`config.mk`:
```
export PLATFORM = asap7
export DESIGN_NAME = ss_adc_conv_ctrl
export DESIGN_NICKNAME = d
export VERILOG_FILES = /design/src/rtl/ss_adc_conv_ctrl.sv
export SDC_FILE = /design/constraint.sdc
export NUM_CORES = 1
export LEC_CHECK = 0
export BUFFER_PORTS_ARGS = -buffer_cell BUFx2_ASAP7_75t_R
export CAP_MARGIN = 20
export CELL_PAD_IN_SITES_DETAIL_PLACEMENT = 0
export CELL_PAD_IN_SITES_GLOBAL_PLACEMENT = 1
export CORE_ASPECT_RATIO = 0.7
export CORE_MARGIN = 1.5
export CORE_UTILIZATION = 39
export CORNER = BC
export CTS_BUF_LIST = BUFx4_ASAP7_75t_R BUFx8_ASAP7_75t_R
export DETAILED_ROUTE_END_ITERATION = 8
export PLACE_DENSITY_LB_ADDON = 0.12
export SYNTH_ARGS = -nofsm -noshare
export SYNTH_HDL_FRONTEND = slang
export SYNTH_SLANG_ARGS = --single-unit
```
`constraint.sdc`:
```
# times in ps, capacitances in fF
create_clock -name clk -period 280 [get_ports clk]
set_input_delay 0 -clock clk [delete_from_list [all_inputs] [get_ports clk]]
set_output_delay 0 -clock clk [all_outputs]
set_load 5 [all_outputs]
```
`src/rtl/ss_adc_conv_ctrl.sv`:
```
`default_nettype none
// ============================================================================
// Module   : ss_adc_conv_ctrl
// Brief    : Single-slope column ADC sequencer: ramp, edge capture, readout.
// Revision : 1.0
// ============================================================================
module ss_adc_conv_ctrl #(
    parameter int NUM_PIXELS    = 5,
    parameter int RAMP_MAX      = 255,
    parameter int SETTLE_CYCLES = 4
) (
    input  logic                    clk,
    input  logic                    reset,
    input  logic                    start,
    input  logic                    abort,
    input  logic [NUM_PIXELS-1:0]   comp_out,
    output logic                    busy,
    output logic                    ramp_en,
    output logic [7:0]              count,
    output logic                    array_reset,
    output logic [NUM_PIXELS-1:0]   cap_enable,
    input  logic [NUM_PIXELS*8-1:0] stored_values,
    output logic [7:0]              rd_data,
    output logic [7:0]              rd_idx,
    output logic                    rd_valid,
    input  logic                    rd_ready,
    output logic                    done
);

    localparam int              SW          = (SETTLE_CYCLES > 1) ? $clog2(SETTLE_CYCLES) : 1;
    localparam logic [SW-1:0]   SETTLE_LAST = SW'(SETTLE_CYCLES - 1);
    localparam logic [7:0]      RAMP_LAST   = 8'(RAMP_MAX);
    localparam logic [7:0]      LAST_IDX    = 8'(NUM_PIXELS - 1);

    typedef enum logic [2:0] {
        ST_IDLE    = 3'd0,
        ST_CLEAR   = 3'd1,
        ST_SETTLE  = 3'd2,
        ST_RAMP    = 3'd3,
        ST_READOUT = 3'd4,
        ST_DONE    = 3'd5
    } state_t;

    state_t                  state_q, state_d;
    logic [NUM_PIXELS-1:0]   sync1_q, sync1_d;
    logic [NUM_PIXELS-1:0]   sync_q, sync_d;
    logic [NUM_PIXELS-1:0]   prev_q, prev_d;
    logic [NUM_PIXELS-1:0]   fired_q, fired_d;
    logic [SW-1:0]           settle_cnt_q, settle_cnt_d;
    logic [7:0]              count_q, count_d;
    logic                    busy_q, busy_d;
    logic                    ramp_en_q, ramp_en_d;
    logic                    array_reset_q, array_reset_d;
    logic [7:0]              rd_data_q, rd_data_d;
    logic [7:0]              rd_idx_q, rd_idx_d;
    logic                    rd_valid_q, rd_valid_d;
    logic                    done_q, done_d;
    logic                    rd_load;
    logic [7:0]              rd_sel;

    always_comb begin
        state_d      = state_q;
        sync1_d      = comp_out;
        sync_d       = sync1_q;
        prev_d       = sync_q;
        settle_cnt_d = settle_cnt_q;
        rd_data_d    = rd_data_q;
        rd_idx_d     = rd_idx_q;
        rd_valid_d   = rd_valid_q;
        rd_load      = 1'b0;
        rd_sel       = rd_idx_q;

        // First rising edge per pixel, plus forced capture of unfired pixels at full scale.
        cap_enable = '0;
        if (state_q == ST_RAMP) begin
            cap_enable = sync_q & ~prev_q & ~fired_q;
            if (count_q == RAMP_LAST) begin
                cap_enable = cap_enable | ~fired_q;
            end
        end
        fired_d = fired_q | cap_enable;

        case (state_q)
            ST_IDLE: begin
                if (start) begin
                    state_d = ST_CLEAR;
                end
            end
            ST_CLEAR: begin
                fired_d      = '0;
                settle_cnt_d = '0;
                rd_idx_d     = '0;
                rd_data_d    = '0;
                state_d      = ST_SETTLE;
            end
            ST_SETTLE: begin
                if (settle_cnt_q == SETTLE_LAST) begin
                    state_d = ST_RAMP;
                    prev_d  = '0;
                end else begin
                    settle_cnt_d = settle_cnt_q + 1'b1;
                end
            end
            ST_RAMP: begin
                if (count_q == RAMP_LAST) begin
                    state_d = ST_READOUT;
                end
            end
            ST_READOUT: begin
                if (!rd_valid_q) begin
                    rd_valid_d = 1'b1;
                    rd_load    = 1'b1;
                end else if (rd_ready) begin
                    if (rd_idx_q == LAST_IDX) begin
                        rd_valid_d = 1'b0;
                        state_d    = ST_DONE;
                    end else begin
                        rd_idx_d = rd_idx_q + 1'b1;
                        rd_sel   = rd_idx_q + 1'b1;
                        rd_load  = 1'b1;
                    end
                end
            end
            ST_DONE: begin
                state_d = ST_IDLE;
            end
            default: begin
                state_d = ST_IDLE;
            end
        endcase

        if (rd_load) begin
            for (int i = 0; i < NUM_PIXELS; i++) begin
                if (rd_sel == 8'(i)) begin
                    rd_data_d = stored_values[i*8 +: 8];
                end
            end
        end

        if (abort && (state_q != ST_IDLE)) begin
            state_d      = ST_IDLE;
            fired_d      = '0;
            settle_cnt_d = '0;
            rd_valid_d   = 1'b0;
            rd_idx_d     = '0;
            rd_data_d    = '0;
        end

        // Outputs are registered from the next state so they align with the state they describe.
        busy_d        = (state_d != ST_IDLE);
        ramp_en_d     = (state_d == ST_RAMP);
        array_reset_d = (state_d == ST_CLEAR);
        done_d        = (state_d == ST_DONE);
        if ((state_q == ST_RAMP) && (state_d == ST_RAMP)) begin
            count_d = count_q + 1'b1;
        end else if ((state_d == ST_READOUT) || (state_d == ST_DONE)) begin
            count_d = count_q;
        end else begin
            count_d = '0;
        end
    end

    always_ff @(posedge clk) begin
        if (reset) begin
            state_q       <= ST_IDLE;
            sync1_q       <= '0;
            sync_q        <= '0;
            prev_q        <= '0;
            fired_q       <= '0;
            settle_cnt_q  <= '0;
            count_q       <= '0;
            busy_q        <= 1'b0;
            ramp_en_q     <= 1'b0;
            array_reset_q <= 1'b0;
            rd_data_q     <= '0;
            rd_idx_q      <= '0;
            rd_valid_q    <= 1'b0;
            done_q        <= 1'b0;
        end else begin
            state_q       <= state_d;
            sync1_q       <= sync1_d;
            sync_q        <= sync_d;
            prev_q        <= prev_d;
            fired_q       <= fired_d;
            settle_cnt_q  <= settle_cnt_d;
            count_q       <= count_d;
            busy_q        <= busy_d;
            ramp_en_q     <= ramp_en_d;
            array_reset_q <= array_reset_d;
            rd_data_q     <= rd_data_d;
            rd_idx_q      <= rd_idx_d;
            rd_valid_q    <= rd_valid_d;
            done_q        <= done_d;
        end
    end

    assign busy        = busy_q;
    assign ramp_en     = ramp_en_q;
    assign count       = count_q;
    assign array_reset = array_reset_q;
    assign rd_data     = rd_data_q;
    assign rd_idx      = rd_idx_q;
    assign rd_valid    = rd_valid_q;
    assign done        = done_q;

endmodule
`default_nettype wire

```
==> metrics.md, run 1 <==
| Metric | Value |
|---|---|
| Outcome | `finished, final reports clean` |
| Worst VDD drop | `approximately 4000 uV` |
| Detail Route Antenna Nets | `0` |
| Pleak | `around 38 nW` |
| Post-synth top area share | `0.3470` |
| Sequential share of the synthesized area | `0.3470` |
| Final global-route overflow total | `0` |
| Slew headroom | `0.7951` |
| Max Root-Sink Buffers | `2` |
| Latest clock arrival within the worst-skew pair | `roughly 45 ps` |
| Commonest non-fill, non-tap cell in the layout | `BUFx2` |
| Final Hold Fails | `0` |
| Clock transition at path regs | `23 ps` |
| Largest cells by area after synthesis | `DFFHQNx1, NOR2x1, INVx1` |
| Vias | `3835` |
| Detailed Route Iter0 Violations | `81` |
| Design area | `59.34 um^2` |
| Worst Skew | `2.783 ps` |
| Min-Delay Path Depth | `4` |
| WP data arrival | `319 ps` |
| I/O Buffers | `83` |
| Final min period | `272.0 ps` |
| Req. time, crit path | `327 ps` |
| Worst path most repeated cell | `OA211x2` |
| DRT Pass-1 Iters | `4` |
| Antenna diode count | `0` |
| Slowest CP cell | `DFFHQNx2` |
| Netlist Area Pre-Place | `45.37 um^2` |
| Tightest Pin Transition | `65.57 ps` |
| Wire per inst | `1.852 um` |
| H-tree levels | `2` |
| Max cap viols | `0` |
| Cell variety after synth | `34` |
| Layout Nets | `574` |
| Fmax | `3.677 GHz` |
| CP Class | `reg -> reg` |
| CTS sink count | `54` |
| Die H | `12.02 um` |
| TritonCTS clock tree | `done` |
| Overall Power | `around 0.55 mW` |
| Pin count of the biggest net entering global routing | `17` |
| Flops & latches, synth | `54` |
| First-pass GRT wire length | `1.757 mm` |
| Syn Inst Count | `around 360` |
| Drt drc | `0` |
| Setup TNS | `0 ps` |
| Cts bufs inserted | `5` |
| Ys Warns | `1` |
| Slew Viols, Final | `0` |
| Synth area leader | `DFFHQNx1` |
| Row count | `32` |
| Primary FF master, synth | `DFFHQNx1` |
| Utilization after layout | `0.5344` |
| Starting Density | `0.4086` |
| Die ar. | `191.1 um^2` |
| # IOs | `84` |
| Total track usage | `0.07048` |
| Placed instance area | `~53 um^2` |
| Die span in x | `15.89 um` |
| Synth async-reset ratio | `0` |
| Filler cells | `596` |
| Power per cell area | `slightly above 9000 mW/mm^2` |
| Final HPWL DP | `845.9 um` |
| Vias in the first global route | `3660` |
| Total wire length | `1.091 mm` |
| Final setup vio count | `0` |
| CP startpoint kind | `flip-flop` |
| GP Congestion | `0.5831` |
| Core area | `111.0 um^2` |
| Crit Path Max Fanout | `8` |
| Area growth syn-to-layout | `30.78%` |
| Vias per cell | `6.511` |
| Fin crit share | `0.9714` |
| Hold crit path type | `in -> reg` |
| Share of layout cells above drive strength 1 | `0.4895` |
| CTS root buf | `BUFx4` |
| Mapped Nets | `414` |
| Crit-path cells | `AND4x2, AND5x2, NOR3x1, OA211x2, AO211x2, OA211x2, AO221x1, AO221x2, BUFx2` |
| RSZ-0062 raised after global routing | `no` |
| Setup crit end kind | `flip-flop` |
| Max stage delay on crit path | `44 ps` |
| Worst reg2reg path depth | `9` |
| Synth Area per Inst | `0.1247 um^2` |
| Commonest cells after routing, fill and taps aside | `BUFx2, INVx1, DFFHQNx1` |
## worst max-delay path, delay by kind of cell (launching register included)
| family | cells | cell delay [ps] |
|---|---|---|
| AO/OA/AOI/OAI | 5 | 129 |
| buffers and inverters | 1 | 13 |
| flip-flops | 1 | 44 |
| AND/OR/NAND/NOR | 3 | 85 |
## routing by layer
metal  vias to the layer above  wire [um]  track usage  part of all wire
M2                        1983        471       0.1736              0.43
M4                          60        104      0.02145             0.095
M3                         219        454       0.1253              0.42
M7                           -          0            0                 0
M5                           0         60      0.02513             0.055
M6                           0          0            0                 0
M1                        1573          -            -                 -
## layout make-up
| cell class | instances | area, um^2 | share of cell area |
|---|---|---|---|
| multi-input cells | 230 | 25.25 | 0.4256 |
| flip-flops and latches | 54 | 15.76 | 0.2656 |
| repair buffers | 174 | 13.08 | 0.2204 |
| inverters | 59 | 2.610 | 0.04398 |
| well taps | 64 | 1.866 | 0.03145 |
| clock buffers | 6 | 0.6124 | 0.01032 |
| clock inverters | 2 | 0.1604 | 0.002703 |
## where the power goes
part / total [mW] / internal (mW) / switching [mW] / leakage (nW)
Clock: 0.153 / 0.0560 / 0.0971 / 0.571
Combinational: 0.0954 / 0.0522 / 0.0432 / 28.3
Sequential: 0.300 / 0.296 / 0.00418 / 8.90
Total: 0.549 / 0.404 / 0.144 / 37.7
## cells in the mapped netlist (all sizes together), types with 3 or more instances
master and instances:
INV 59, DFFHQN 54, NOR2 34, AND3 23
BUF 21, AND2 19, OAI21 19, AO21 16
OA211 15, OR3 15, AO221 14, OA21 12
AOI21 11, NAND2 9, OR2 7, AO211 6
AOI221 6, OR4 6, OR5 4, XNOR2 4
AND4 3
## final timing paths
| check | startpoint | end | slack (ps) |
|---|---|---|---|
| setup / recovery | rd_idx[4] | rd_data[6] | 8 |
| hold / removal | stored_values[30] | rd_data[6] | 2 |
| setup reg to reg | rd_idx[4] | rd_data[6] | 8 |
| hold reg to reg | sync1_q[0] | sync_q[0] | 33 |
## state kept, by name, summed over array words and instances (netlist names), 2 cells and up
signal,count
settle_cnt_q,2
rd_data,8
prev_q,5
fired_q,5
rd_idx,8
sync1_q,5
state_q,3
count,8
sync_q,5
## timing repair
item	CTS	global route
endpoints found under the setup margin	0	6
gates resized for setup	0	4
setup buffers	0	1
hold buffers	67	1
endpoints found under the hold margin	29	1
## metrics by stage
step / std cells / hold WS, ps / setup slack (ps)
3_5_place_dp: 512 / 13.27 / 13.72
3_3_place_gp: 512 / 13.27 / 16.10
6_report: 589 / 1.958 / 8.018
2_1_floorplan: 364 / -0.5375 / 0.3739
4_1_cts: 587 / 0.03417 / 4.849
5_1_grt: 589 / 1.875 / 0.009798
## kinds of logic (layout without fill, tap and decap cells)
logic type / Yosys count / in the layout / synth area share
DFF: 54 / 54 / 0.3470
xor gates and xnor gates: 4 / 4 / 0.01414
buffers and inverters: 80 / 241 / 0.09769
and+or+nand+nor: 124 / 124 / 0.2545
AOI/OAI and AO/OA: 102 / 102 / 0.2866
(Power assumes the default switching activity.)
==> inputs of run 2 (changes only) <==
--- a/config.mk
+++ b/config.mk
@@ -9,7 +9,6 @@
 export CAP_MARGIN = 20
 export CELL_PAD_IN_SITES_DETAIL_PLACEMENT = 0
 export CELL_PAD_IN_SITES_GLOBAL_PLACEMENT = 1
-export CORE_ASPECT_RATIO = 0.7
 export CORE_MARGIN = 1.5
 export CORE_UTILIZATION = 39
 export CORNER = BC
==> metrics.md, run 2 (synthesis results as in run 1) <==
| Metric | Value |
|---|---|
| Post-CTS setup buffers | `0 (unchanged)` |
| Layout Nets | `588 (+2.4%)` |
| Commonest cells after routing, fill and taps aside | `BUFx2, INVx1, DFFHQNx1` |
| Overall Power | `0.5670 mW (+3.4%)` |
| Drt drc | `0 (unchanged)` |
| Final Hold Fails | `0 (unchanged)` |
| Pin count of the biggest net entering global routing | `20 (+3)` |
| # IOs | `84 (unchanged)` |
| Combinational power share | `0.177 (+0.003)` |
| Core area | `113.2 um^2 (+1.9%)` |
| Hold crit path type | `in -> reg` |
| CP startpoint kind | `flip-flop` |
| Wire per inst | `1.731 um (-6.6%)` |
| Final global-route overflow total | `0 (unchanged)` |
| DP Worst Slack | `10.23 ps (-3.487 ps)` |
| Final worst setup slack | `5.726 ps (-2.293 ps)` |
| RSZ-0062 raised after global routing | `yes` |
| Tightest Pin Transition | `64.89 ps (-0.6828 ps)` |
| First-pass GRT wire length | `1.744 mm (-0.74%)` |
| Antenna diode count | `0 (unchanged)` |
| Latest clock arrival within the worst-skew pair | `47 ps (+2 ps)` |
| Pleak | `38.25 nW (+1.4%)` |
| Clock transition at path regs | `26 ps (+3 ps)` |
| DRT Pass-1 Iters | `4 (unchanged)` |
| Die H | `13.79 um (+15%)` |
| Outcome | `finished, final reports clean` |
| CP Class | `reg -> reg` |
| Setup TNS | `0 ps (unchanged)` |
| Utilization after layout | `0.5374 (+0.003030)` |
| Starting Density | `0.4010 (-0.007634)` |
| Final HPWL DP | `819.6 um (-3.1%)` |
| Req. time, crit path | `319 ps (-8 ps)` |
| Global Route M3 Usage | `0.1243 (-0.0009773)` |
| Detailed Route Iter0 Violations | `63 (-22%)` |
| Switch share | `0.2835 (+0.02011)` |
| Net Sw Power | `0.1608 mW (+11%)` |
| Area growth syn-to-layout | `34.03%` |
| Max Root-Sink Buffers | `2 (unchanged)` |
| I/O Buffers | `83 (unchanged)` |
| Slew Viols, Final | `0 (unchanged)` |
| Clock share of power | `0.294 (+0.015)` |
| Power per cell area | `9324 mW/mm^2 (+0.87%)` |
| H-tree levels | `2 (unchanged)` |
| DP Cell Count | `526 (+2.7%)` |
| GRT M2 Usage | `0.1688 (-0.004862)` |
| Slew headroom | `0.7972 (+0.002133)` |
| Total track usage | `0.06830 (-0.002182)` |
| Fmax | `3.646 GHz (-0.84%)` |
| Worst Skew | `3.676 ps (+0.8928 ps)` |
| GP Congestion | `0.5294 (-9.2%)` |
| Final min period | `274.3 ps (+2.293 ps)` |
| Setup crit end kind | `flip-flop` |
| Commonest non-fill, non-tap cell in the layout | `BUFx2` |
| Final setup vio count | `0 (unchanged)` |
| WP data arrival | `313 ps (-5 ps)` |
| Sequential share of power | `0.529 (-0.018)` |
| Internal power | `0.4062 mW (+0.55%)` |
| Filler cells | `668 (+12%)` |
| Crit Path Max Fanout | `6 (-2)` |
| Non-Filler Instances | `617 (+4.8%)` |
| Vias per cell | `6.164 (-5.3%)` |
| Die ar. | `190.1 um^2 (-0.53%)` |
| GRT Max-Usage Layer | `M2` |
| Cts bufs inserted | `5 (unchanged)` |
| Worst VDD drop | `3168 uV (-19%)` |
| Detail Route Antenna Nets | `0 (unchanged)` |
| CTS sink count | `54 (unchanged)` |
| Vias | `3803 (-0.83%)` |
| Total wire length | `1.068 mm (-2.1%)` |
| CTS root buf | `BUFx4` |
| M4 Use GR | `0.01990 (-0.001548)` |
| Share of layout cells above drive strength 1 | `0.4991 (+0.009549)` |
| Row count | `39 (+22%)` |
| Max cap viols | `0 (unchanged)` |
| Vias in the first global route | `3632 (-0.77%)` |
| Fin crit share | `0.9796 (+0.008188)` |
| Die span in x | `13.79 um (-13%)` |
| TritonCTS clock tree | `done` |
run 2: layout make-up:
cell class,count,area [um^2],share of cell area
Inverter,59,2.610,0.04292
Sequential cell,54,15.76,0.2592
Timing Repair Buffer,188,14.08,0.2316
Clock inverter,3,0.3499,0.005754
Tap cell,78,2.274,0.03740
Multi-Input combinational cell,230,25.22,0.4148
Clock buffer,5,0.5103,0.008391
run 2: routing by layer:
layer | routed length, um | up-vias | share of wire
M5 | 45 | 0 | 0.042
M3 | 469 | 166 | 0.44
M4 | 75 | 40 | 0.070
M7 | 0 | - | 0
M1 | - | 1601 | -
M2 | 478 | 1996 | 0.45
M6 | 0 | 0 | 0
run 2: per-stage QoR:
step                area, um^2  hold slack [ps]
floorplan                45.42          -0.5375
CTS                      60.78           0.4391
global route             60.81           0.2600
finish                   60.81           0.5015
detailed placement       53.87            13.22
global placement         53.87            13.30
run 2: path summary, 6_finish.rpt:
kind	depth (start not counted)	slack, ps	endpoint	start
max	10	6	rd_data[2]	state_q[1]
min	4	0.5	rd_data[6]	stored_values[30]
max reg2reg	10	6	rd_data[2]	state_q[1]
min reg2reg	1	31	sync_q[3]	sync1_q[3]
run 2: power groups by stage:
| stage | sequential (mW) | combinational [mW] | clock [mW] |
|---|---|---|---|
| 6_report | 0.300 | 0.100 | 0.167 |
| 5_1_grt | 0.300 | 0.105 | 0.177 |
| 4_1_cts | 0.300 | 0.100 | 0.169 |
| 3_5_place_dp | 0.312 | 0.0766 | 0 |
| 3_3_place_gp | 0.312 | 0.0764 | 0 |
| 2_1_floorplan | 0.311 | 0.0548 | 0 |
run 2: what timing repair did:
item | 4_1_cts | 5_1_grt
hold buffers | 83 | 0
hold endpoints to repair | 32 | 0
gates resized for setup | 0 | 2
endpoints found under the setup margin | 0 | 4
run 2: worst max-delay path: stages, from the launching register on:
cell and delay, ps:
DFFHQNx1 50, AND2x2 22, AND5x1 39, NAND2x1 18, AND2x2 24, OR4x2 42
OAI21x1 8, AO221x1 16, BUFx2 13, OA211x2 18, BUFx2 13
==> inputs of run 3 (changes only) <==
--- a/config.mk
+++ b/config.mk
@@ -15,6 +15,7 @@
 export CTS_BUF_LIST = BUFx4_ASAP7_75t_R BUFx8_ASAP7_75t_R
 export DETAILED_ROUTE_END_ITERATION = 8
 export PLACE_DENSITY_LB_ADDON = 0.12
+export REMOVE_ABC_BUFFERS = 1
 export SYNTH_ARGS = -nofsm -noshare
 export SYNTH_HDL_FRONTEND = slang
 export SYNTH_SLANG_ARGS = --single-unit
==> metrics.md, run 3 (synthesis results as in run 1) <==
| Metric | Value |
|---|---|
| Final global-route overflow total | `0 (unchanged)` |
| Commonest non-fill, non-tap cell in the layout | `BUFx2` |
| Filler cells | `642 (-3.9%)` |
| Storage element area | `15.75 um^2 (about the same)` |
| Final setup vio count | `0 (unchanged)` |
| Cts bufs inserted | `5 (unchanged)` |
| Vias per cell | `6.211 (+0.76%)` |
| Area growth syn-to-layout | `33.71%` |
| Slew Viols, Final | `0 (unchanged)` |
| Core area | `113.2 um^2 (unchanged)` |
| Die H | `13.79 um (unchanged)` |
| DP Worst Slack | `9.916 ps (-0.3156 ps)` |
| Latest clock arrival within the worst-skew pair | `47 ps (about the same)` |
| # IOs | `84 (unchanged)` |
| WP data arrival | `313 ps (about the same)` |
| DRT Pass-1 Iters | `3 (-1)` |
| CP Class | `reg -> reg` |
| Design area | `60.67 um^2 (-0.24%)` |
| Antenna diode count | `0 (unchanged)` |
| Share of layout cells above drive strength 1 | `0.4917 (-0.007421)` |
| Wire per inst | `1.749 um (+1.0%)` |
| Final Hold Fails | `0 (unchanged)` |
| I/O Buffers | `83 (unchanged)` |
| Vias in the first global route | `3649 (+0.47%)` |
| Pleak | `38.02 nW (-0.60%)` |
| Commonest cells after routing, fill and taps aside | `BUFx2, INVx1, DFFHQNx1` |
| First-pass GRT wire length | `1.740 mm (-0.23%)` |
| Drt drc | `0 (unchanged)` |
| Setup TNS | `0 ps (unchanged)` |
| H-tree levels | `2 (unchanged)` |
| Worst VDD drop | `4355 uV (+37%)` |
| Detailed Route Iter0 Violations | `104 (+65%)` |
| DP Cell Count | `527 (+0.19%)` |
| Utilization after layout | `0.5361 (-0.001289)` |
| Final worst setup slack | `7.607 ps (+1.881 ps)` |
| Detail Route Antenna Nets | `0 (unchanged)` |
| Fin crit share | `0.9728 (-0.006718)` |
| Final hold slack | `1.645 ps (+1.144 ps)` |
| Pin count of the biggest net entering global routing | `19 (-5.0%)` |
| Fmax | `3.671 GHz (+0.69%)` |
| Max cap viols | `0 (unchanged)` |
| Placed instance area | `53.86 um^2 (about the same)` |
| CTS sink count | `54 (unchanged)` |
| Total track usage | `0.06942 (+0.001127)` |
| CP startpoint kind | `flip-flop` |
| Tightest Pin Transition | `80.39 ps (+15.50 ps)` |
| Final HPWL DP | `807.3 um (-1.5%)` |
| CTS root buf | `BUFx4` |
| Die ar. | `190.1 um^2 (unchanged)` |
| Max Root-Sink Buffers | `2 (unchanged)` |
| TritonCTS clock tree | `done` |
| Crit Path Max Fanout | `7 (+1)` |
| Layout Nets | `588 (unchanged)` |
| Slew headroom | `0.7488 (-0.04844)` |
| Die span in x | `13.79 um (unchanged)` |
| Setup crit end kind | `flip-flop` |
| Req. time, crit path | `320 ps (about the same)` |
| GP Congestion | `0.5366 (+1.4%)` |
| Row count | `39 (unchanged)` |
| Power per cell area | `9255 mW/mm^2 (-0.74%)` |
| Starting Density | `0.4010 (unchanged)` |
| Non-Filler Instances | `617 (unchanged)` |
| Post-CTS setup buffers | `0 (unchanged)` |
| RSZ-0062 raised after global routing | `yes` |
| Vias | `3832 (+0.76%)` |
| Total wire length | `1.079 mm (+1.0%)` |
| Overall Power | `0.5615 mW (-0.98%)` |
| Outcome | `finished, final reports clean` |
| Multi-input combinational cell area | `25.21 um^2 (about the same)` |
| Final min period | `272.4 ps (-1.881 ps)` |
| Worst Skew | `3.998 ps (+0.3216 ps)` |
| Clock transition at path regs | `26 ps (about the same)` |
| Hold crit path type | `in -> reg` |
## run 3: cell types whose count changed in the layout (fill, tap and decap cells not counted), moves of 2 or more
cell / change
BUFx3: +2
INVx1: +2
INVx2: -2
INVx5: -2
INVx6: +2
## run 3: cell type report
type | count | share of cell area
Clock inverter | 3 | 0.005047
Inverter | 59 | 0.04254
Sequential cell | 54 | 0.2596
Clock buffer | 5 | 0.008411
Timing Repair Buffer | 188 | 0.2314
Multi-Input combinational cell | 230 | 0.4155
Tap cell | 78 | 0.03749
## run 3: final timing paths
path	slack, ps	to	cells past startpoint	start
hold reg to reg	34	sync_q[0]	1	sync1_q[0]
hold / removal	2	rd_data[2]	5	stored_values[34]
setup reg to reg	8	rd_data[2]	10	state_q[1]
setup / recovery	8	rd_data[2]	10	state_q[1]
## run 3: where the power goes
part | internal (mW) | leakage, nW | total, mW | switching [mW]
Combinational | 0.0554 | 28.5 | 0.0996 | 0.0442
Clock | 0.0526 | 0.625 | 0.162 | 0.109
Sequential | 0.296 | 8.85 | 0.300 | 0.00409
Total | 0.404 | 38.0 | 0.561 | 0.158
## run 3: repair_timing
action / 4_1_cts / 5_1_grt
hold buffers: 82 / 0
resized for setup: 0 / 1
setup endpoints to repair: 0 / 6
hold endpoints to repair: 32 / 0
## run 3: critical path, stage by stage (launching register included)
cell	delay, ps
DFFHQNx1	50
AND2x2	22
AND5x1	39
NAND2x1	21
AND2x2	23
OR4x2	41
OAI21x1	8
AO221x1	16
BUFx2	13
OA211x2	18
BUFx2	13
## run 3: per-layer routing
metal	vias to the layer above	global-route usage	wire length, um
M1	1601	-	-
M2	2004	0.1595	455
M3	178	0.1340	495
M4	49	0.02113	75
M5	0	0.02380	54
M6	0	0	0
M7	-	0	0
